### src/rtl/stopwatch_counter_if.sv
// Control pulses into the stopwatch core and the registered time/status it reports.
interface stopwatch_counter_if;
  logic        start_stop;
  logic        clear;
  logic        lap;
  logic [14:0] ms;
  logic [6:0]  sec;
  logic [6:0]  min;
  logic [6:0]  hs;
  logic        running;
  logic        lap_active;
  logic        wrap;

  modport master (
    output start_stop, clear, lap,
    input  ms, sec, min, hs, running, lap_active, wrap
  );

  modport slave (
    input  start_stop, clear, lap,
    output ms, sec, min, hs, running, lap_active, wrap
  );
endinterface

### src/rtl/stopwatch_counter.sv
// Stopwatch timekeeping core: ms prescaler, ms/sec/min/hour counters with carry,
// start/stop FSM, clear, and a lap freeze on the registered display outputs.
module stopwatch_counter #(
  parameter int CLK_FREQ_HZ = 50_000_000,
  parameter int TICK_DIV    = CLK_FREQ_HZ / 1000
) (
  input  logic              clk,
  input  logic              rst_n,
  stopwatch_counter_if.slave sw
);

  localparam int PRE_W = (TICK_DIV > 1) ? $clog2(TICK_DIV) : 1;
  localparam logic [PRE_W-1:0] PRE_LAST = PRE_W'(TICK_DIV - 1);
  localparam logic [9:0] MS_LAST = 10'd999;

  typedef enum logic {
    STOPPED = 1'b0,
    RUNNING = 1'b1
  } state_t;

  // Field 0 = seconds, 1 = minutes, 2 = hours.
  function automatic logic [6:0] hi_max(input int idx);
    hi_max = (idx == 2) ? 7'd99 : 7'd59;
  endfunction

  state_t            state_reg, state_next;
  logic [PRE_W-1:0]  pre_reg, pre_next;
  logic [9:0]        c_ms_reg, c_ms_next;
  logic [2:0][6:0]   c_hi_reg, c_hi_next;
  logic [9:0]        ms_reg, ms_next;
  logic [2:0][6:0]   hi_out_reg, hi_out_next;
  logic              lap_reg, lap_next;
  logic              wrap_reg, wrap_next;

  logic              tick;
  logic              ms_at_max;
  logic              ms_carry;
  logic [2:0]        hi_at_max;
  logic [2:0]        carry_in;

  // FSM and lap flag; lap decisions look at the state before any toggle this cycle.
  always_comb begin
    state_next = state_reg;
    lap_next   = lap_reg;
    if (sw.clear) begin
      state_next = STOPPED;
      lap_next   = 1'b0;
    end else begin
      if (sw.start_stop) begin
        state_next = (state_reg == RUNNING) ? STOPPED : RUNNING;
      end
      if (sw.lap) begin
        lap_next = (state_reg == RUNNING) ? ~lap_reg : 1'b0;
      end
    end
  end

  assign tick      = (state_reg == RUNNING) && (pre_reg == PRE_LAST);
  assign ms_at_max = (c_ms_reg == MS_LAST);
  assign ms_carry  = tick && ms_at_max;

  // Prescaler holds while stopped so a paused partial millisecond is kept.
  always_comb begin
    pre_next = pre_reg;
    if (sw.clear || tick) begin
      pre_next = '0;
    end else if (state_reg == RUNNING) begin
      pre_next = pre_reg + PRE_W'(1);
    end
  end

  always_comb begin
    c_ms_next = c_ms_reg;
    if (sw.clear) begin
      c_ms_next = '0;
    end else if (tick) begin
      c_ms_next = ms_at_max ? 10'd0 : c_ms_reg + 10'd1;
    end
  end

  // A higher field advances when the ms field carries and every field below it is at its limit.
  generate
    for (genvar gi = 0; gi < 3; gi++) begin : g_hi_field
      localparam logic [2:0] LOWER = 3'((1 << gi) - 1);

      assign hi_at_max[gi] = (c_hi_reg[gi] == hi_max(gi));
      assign carry_in[gi]  = ms_carry && ((hi_at_max & LOWER) == LOWER);

      always_comb begin
        c_hi_next[gi] = c_hi_reg[gi];
        if (sw.clear) begin
          c_hi_next[gi] = '0;
        end else if (carry_in[gi]) begin
          c_hi_next[gi] = hi_at_max[gi] ? 7'd0 : c_hi_reg[gi] + 7'd1;
        end
      end

      always_comb begin
        hi_out_next[gi] = hi_out_reg[gi];
        if (sw.clear) begin
          hi_out_next[gi] = '0;
        end else if (!lap_reg) begin
          hi_out_next[gi] = c_hi_reg[gi];
        end
      end
    end
  endgenerate

  always_comb begin
    ms_next = ms_reg;
    if (sw.clear) begin
      ms_next = '0;
    end else if (!lap_reg) begin
      ms_next = c_ms_reg;
    end
  end

  assign wrap_next = ms_carry && (&hi_at_max) && !sw.clear;

  always_ff @(posedge clk or negedge rst_n) begin
    if (!rst_n) begin
      state_reg  <= STOPPED;
      pre_reg    <= '0;
      c_ms_reg   <= '0;
      c_hi_reg   <= '0;
      ms_reg     <= '0;
      hi_out_reg <= '0;
      lap_reg    <= 1'b0;
      wrap_reg   <= 1'b0;
    end else begin
      state_reg  <= state_next;
      pre_reg    <= pre_next;
      c_ms_reg   <= c_ms_next;
      c_hi_reg   <= c_hi_next;
      ms_reg     <= ms_next;
      hi_out_reg <= hi_out_next;
      lap_reg    <= lap_next;
      wrap_reg   <= wrap_next;
    end
  end

  assign sw.ms         = {5'd0, ms_reg};
  assign sw.sec        = hi_out_reg[0];
  assign sw.min        = hi_out_reg[1];
  assign sw.hs         = hi_out_reg[2];
  assign sw.running    = (state_reg == RUNNING);
  assign sw.lap_active = lap_reg;
  assign sw.wrap       = wrap_reg;

endmodule

### src/flat_wrapper.sv
// flat-port wrapper written by rule: the top's interface ports become plain ports
module stopwatch_counter_flat 
#(
  parameter int CLK_FREQ_HZ = 50_000_000,
  parameter int TICK_DIV    = CLK_FREQ_HZ / 1000
)
  (clk, rst_n, sw_start_stop, sw_clear, sw_lap, sw_ms, sw_sec, sw_min, sw_hs, sw_running, sw_lap_active, sw_wrap);
  stopwatch_counter_if sw_i ();
  input  logic clk;
  input  logic rst_n;
  input wire logic [$bits(sw_i.start_stop)-1:0] sw_start_stop;
  input wire logic [$bits(sw_i.clear)-1:0] sw_clear;
  input wire logic [$bits(sw_i.lap)-1:0] sw_lap;
  output wire logic [$bits(sw_i.ms)-1:0] sw_ms;
  output wire logic [$bits(sw_i.sec)-1:0] sw_sec;
  output wire logic [$bits(sw_i.min)-1:0] sw_min;
  output wire logic [$bits(sw_i.hs)-1:0] sw_hs;
  output wire logic [$bits(sw_i.running)-1:0] sw_running;
  output wire logic [$bits(sw_i.lap_active)-1:0] sw_lap_active;
  output wire logic [$bits(sw_i.wrap)-1:0] sw_wrap;
  assign sw_i.start_stop = sw_start_stop;
  assign sw_i.clear = sw_clear;
  assign sw_i.lap = sw_lap;
  assign sw_ms = sw_i.ms;
  assign sw_sec = sw_i.sec;
  assign sw_min = sw_i.min;
  assign sw_hs = sw_i.hs;
  assign sw_running = sw_i.running;
  assign sw_lap_active = sw_i.lap_active;
  assign sw_wrap = sw_i.wrap;
  stopwatch_counter #(.CLK_FREQ_HZ(CLK_FREQ_HZ), .TICK_DIV(TICK_DIV)) u_core (.clk(clk), .rst_n(rst_n), .sw(sw_i));
endmodule
### config.mk
export PLATFORM = asap7
export DESIGN_NAME = stopwatch_counter_flat
export DESIGN_NICKNAME = d
export VERILOG_FILES = /design/src/rtl/stopwatch_counter_if.sv /design/src/rtl/stopwatch_counter.sv /design/src/flat_wrapper.sv
export SDC_FILE = /design/constraint.sdc
export NUM_CORES = 1
export LEC_CHECK = 0
export BUFFER_PORTS_ARGS = -buffer_cell BUFx2_ASAP7_75t_R
export CAP_MARGIN = 15
export CORE_AREA = 1 1 14.7 14.9
export CORNER = BC
export DETAILED_ROUTE_END_ITERATION = 8
export DIE_AREA = 0 0 15.7 15.9
export PLACE_DENSITY = 0.59
export SLEW_MARGIN = 20
export SYNTH_ARGS = -nofsm -noshare
export SYNTH_HDL_FRONTEND = slang
export SYNTH_SLANG_ARGS = --single-unit
### constraint.sdc
# times in ps, capacitances in fF
create_clock -name clk -period 320 [get_ports clk]
set_clock_uncertainty 5 [all_clocks]
set_input_delay 32 -clock clk [delete_from_list [all_inputs] [get_ports clk]]
set_output_delay 32 -clock clk [all_outputs]
set_load 3 [all_outputs]
==> results.cfg <==
[routing]
drt_iter0_markers = 107
drc = 0
num_vias = 4717
wl_per_cell_um = 1.89
wl_um = 1300
via_per_inst = 6.85
ant_nets = 0
dr.pass1.iters = 4

[clock_network]
clock_path_buffers = 2
numCtsBuffers = 9
clock_latency_ps = 48
cts_setup_buffers = 0
cts-root-buf = BUFx4
clock_sinks = 81
clk_pin_slew_ps = 18
htree_levels = 3
cts_tree = built

[setup_path]
worstPathMaxFanout = 8
cp_slowest_cell = DFFASRHQNx1
crit_type = reg -> reg
worstPathCellList = OR3x1 -> OR5x1 -> OR5x1 -> OR4x1 -> AOI21x1
critPathMaxStageDelay_ps = 60
startpoint_type = flop
crit_path_end_kind = flop
cpMostUsedCell = OR5x1
cp.required_ps = 349
cp-startpoint = u_core.c_ms_reg[0]
cp.arrival_ps = 285
r2r-start = u_core.c_ms_reg[0]

[pwr]
ir_drop_mv = 2.42
p_switching_uw = 184
clkPwrFrac = 0.474
power_density_nw_per_um2 = 7460
seqPwrFrac = 0.391
combinationalPowerShare = 0.135
swShare = 0.319
intPower_uw = 392
leakage_uw = 0.0353

[final_layout]
area_growth_syn_to_layout_pct = 14.2
drive_above_1_share = 0.269
n_antenna_cell = 0
largest_register_ffs = 21
multi_input_area_um2 = 31.1
utilization = 0.410
nets = 588
seq_area_um2 = 30.7
fill_cells = 939

[synth]
ys_seq_area_frac = 0.454
yosys_warnings = 1
synth_top_area_frac = 0.454
ys_top_cells_by_area = DFFASRHQNx1, NAND2x1, OA211x2, INVx1, OR3x1
synthCells = 474
synth.most_common_cell = DFFASRHQNx1
synthesis.area_um2 = 67.6
synth_commonest_cells = DFFASRHQNx1, INVx1, NAND2x1
ys_seq_elements = 81
syn_area_per_cell_um2 = 0.143
synth_cell_types = 35
yosys.area.top_type = DFFASRHQNx1
synth-main-ff-cell = DFFASRHQNx1
ys_async_sr_fraction = 1.00

[sta]
worst_slew_pin_slew_ps = 101
fmax_ghz = 3.90
rsz0062_at_grt = false
period_share = 0.801
setup_viol = 0
layout_setup_ws_ps = 63.7
hold_violations = 0
slew_viol_final = 0
relSlewSlack = 0.683
period_needed_ps = 256
tns_ps = 0

[run_status]
status = completed

[run]
maxCapViolations = 0

[global_route]
grt_max_degree = 66
grt_pass1_vias = 4309
grt_overflow_total = 0
grt_pass1_wl_um = 2080
grt_usage = 0.0647

[floorplanning]
ioPinCount = 44
die_w_um = 15.7
core_um2 = 188
initial_core_util = 0.359
rows = 51
die_height_um = 15.9
dieArea_um2 = 250

[min_path]
hold_path.startpoint = sw_start_stop
hp-class = in -> reg

[placement]
port_buffers = 38
post-place-ws_ps = 68.3
gp_congestion = 0.543
dp_hpwl_um = 923
[metrics by stage]
stage                     power [uW]  hold slack, ps  area (um2)  std cells
after global placement           308            42.0        75.0        670
after floorplan                  291            10.1        71.3        558
after CTS                        579            3.94        77.2        689
final                            576            5.53        77.2        689
after global routing             596            2.43        77.2        689
after detailed placement         308            41.7        75.0        670
[cell families after synthesis]
logic type | share of synthesized area
XOR/XNOR | 0.0261
AO/OA/AOI/OAI | 0.157
other | 0.00129
flip-flops | 0.454
buffers and inverters | 0.0841
AND/OR/NAND/NOR | 0.277
[per-layer routing]
metal  vias up  part of all wire  track usage  routed length [um]
M1        1761                 -            -                   -
M2        2693              0.40        0.145                 518
M3         224              0.50        0.129                 644
M4          39             0.067       0.0163                  87
M5           0             0.037       0.0263                  48
M6           0                 0            0                   0
M7           -                 0            0                   0
[final timing paths]
kind	end	slack, ps	cells after the start
worst max-delay path	u_core.c_hi_reg[19]	64	5
worst min-delay path	u_core.sw.running	6	3
worst max register to register	u_core.c_hi_reg[19]	64	5
worst min register to register	u_core.c_hi_reg[4]	42	1
max in group asynchronous	u_core.pre_reg[11]	222	4
min in group asynchronous	u_core.ms_reg[5]	9	3
[power by group through the flow]
stage	combinational [uW]	clock, uW	sequential, uW
6_report	77.5	273	225
5_1_grt	82.2	288	225
4_1_cts	77.8	276	225
3_5_place_dp	76.5	0	232
3_3_place_gp	76.3	0	232
2_1_floorplan	60.1	0	230
[cell type report]
class | instances | area share
Timing Repair Buffer | 48 | 0.0487
Clock inverter | 1 | 0.000944
Tap cell | 102 | 0.0385
Inverter | 68 | 0.0385
Tie cell | 86 | 0.0487
Sequential cell | 81 | 0.398
Clock buffer | 14 | 0.0240
Multi-Input combinational cell | 289 | 0.403
[repair_timing]
action / 4_1_cts / 5_1_grt
hold endpoints to repair: 26 / 0
hold buffers: 4 / 0
gates resized for setup: 0 / 0
[cells in the final DEF (no fill, tap or decap), drive strengths merged, types with 5 or more instances in the layout]
cell       synthesis  routed
DFFASRHQN         81      81
TIEHI              1      81
INV               68      69
BUF               34      62
NAND2             47      47
OA211             34      34
OR3               23      23
NOR2              18      18
AND3              18      18
AND2              15      15
OR4               15      15
OA21              15      15
AND4              14      14
AND5              14      14
AO21              13      13
OR2               10      10
XNOR2              9       9
NOR3               8       8
AOI21              7       7
OR5                6       6
TIELO              1       5
[critical path, delay by kind of cell (launching register included)]
family	cells	cell delay (ps)
AO/OA/AOI/OAI	1	9
flip-flops	1	60
AND/OR/NAND/NOR	4	166
Note: power is estimated with default switching activity, not from simulation.
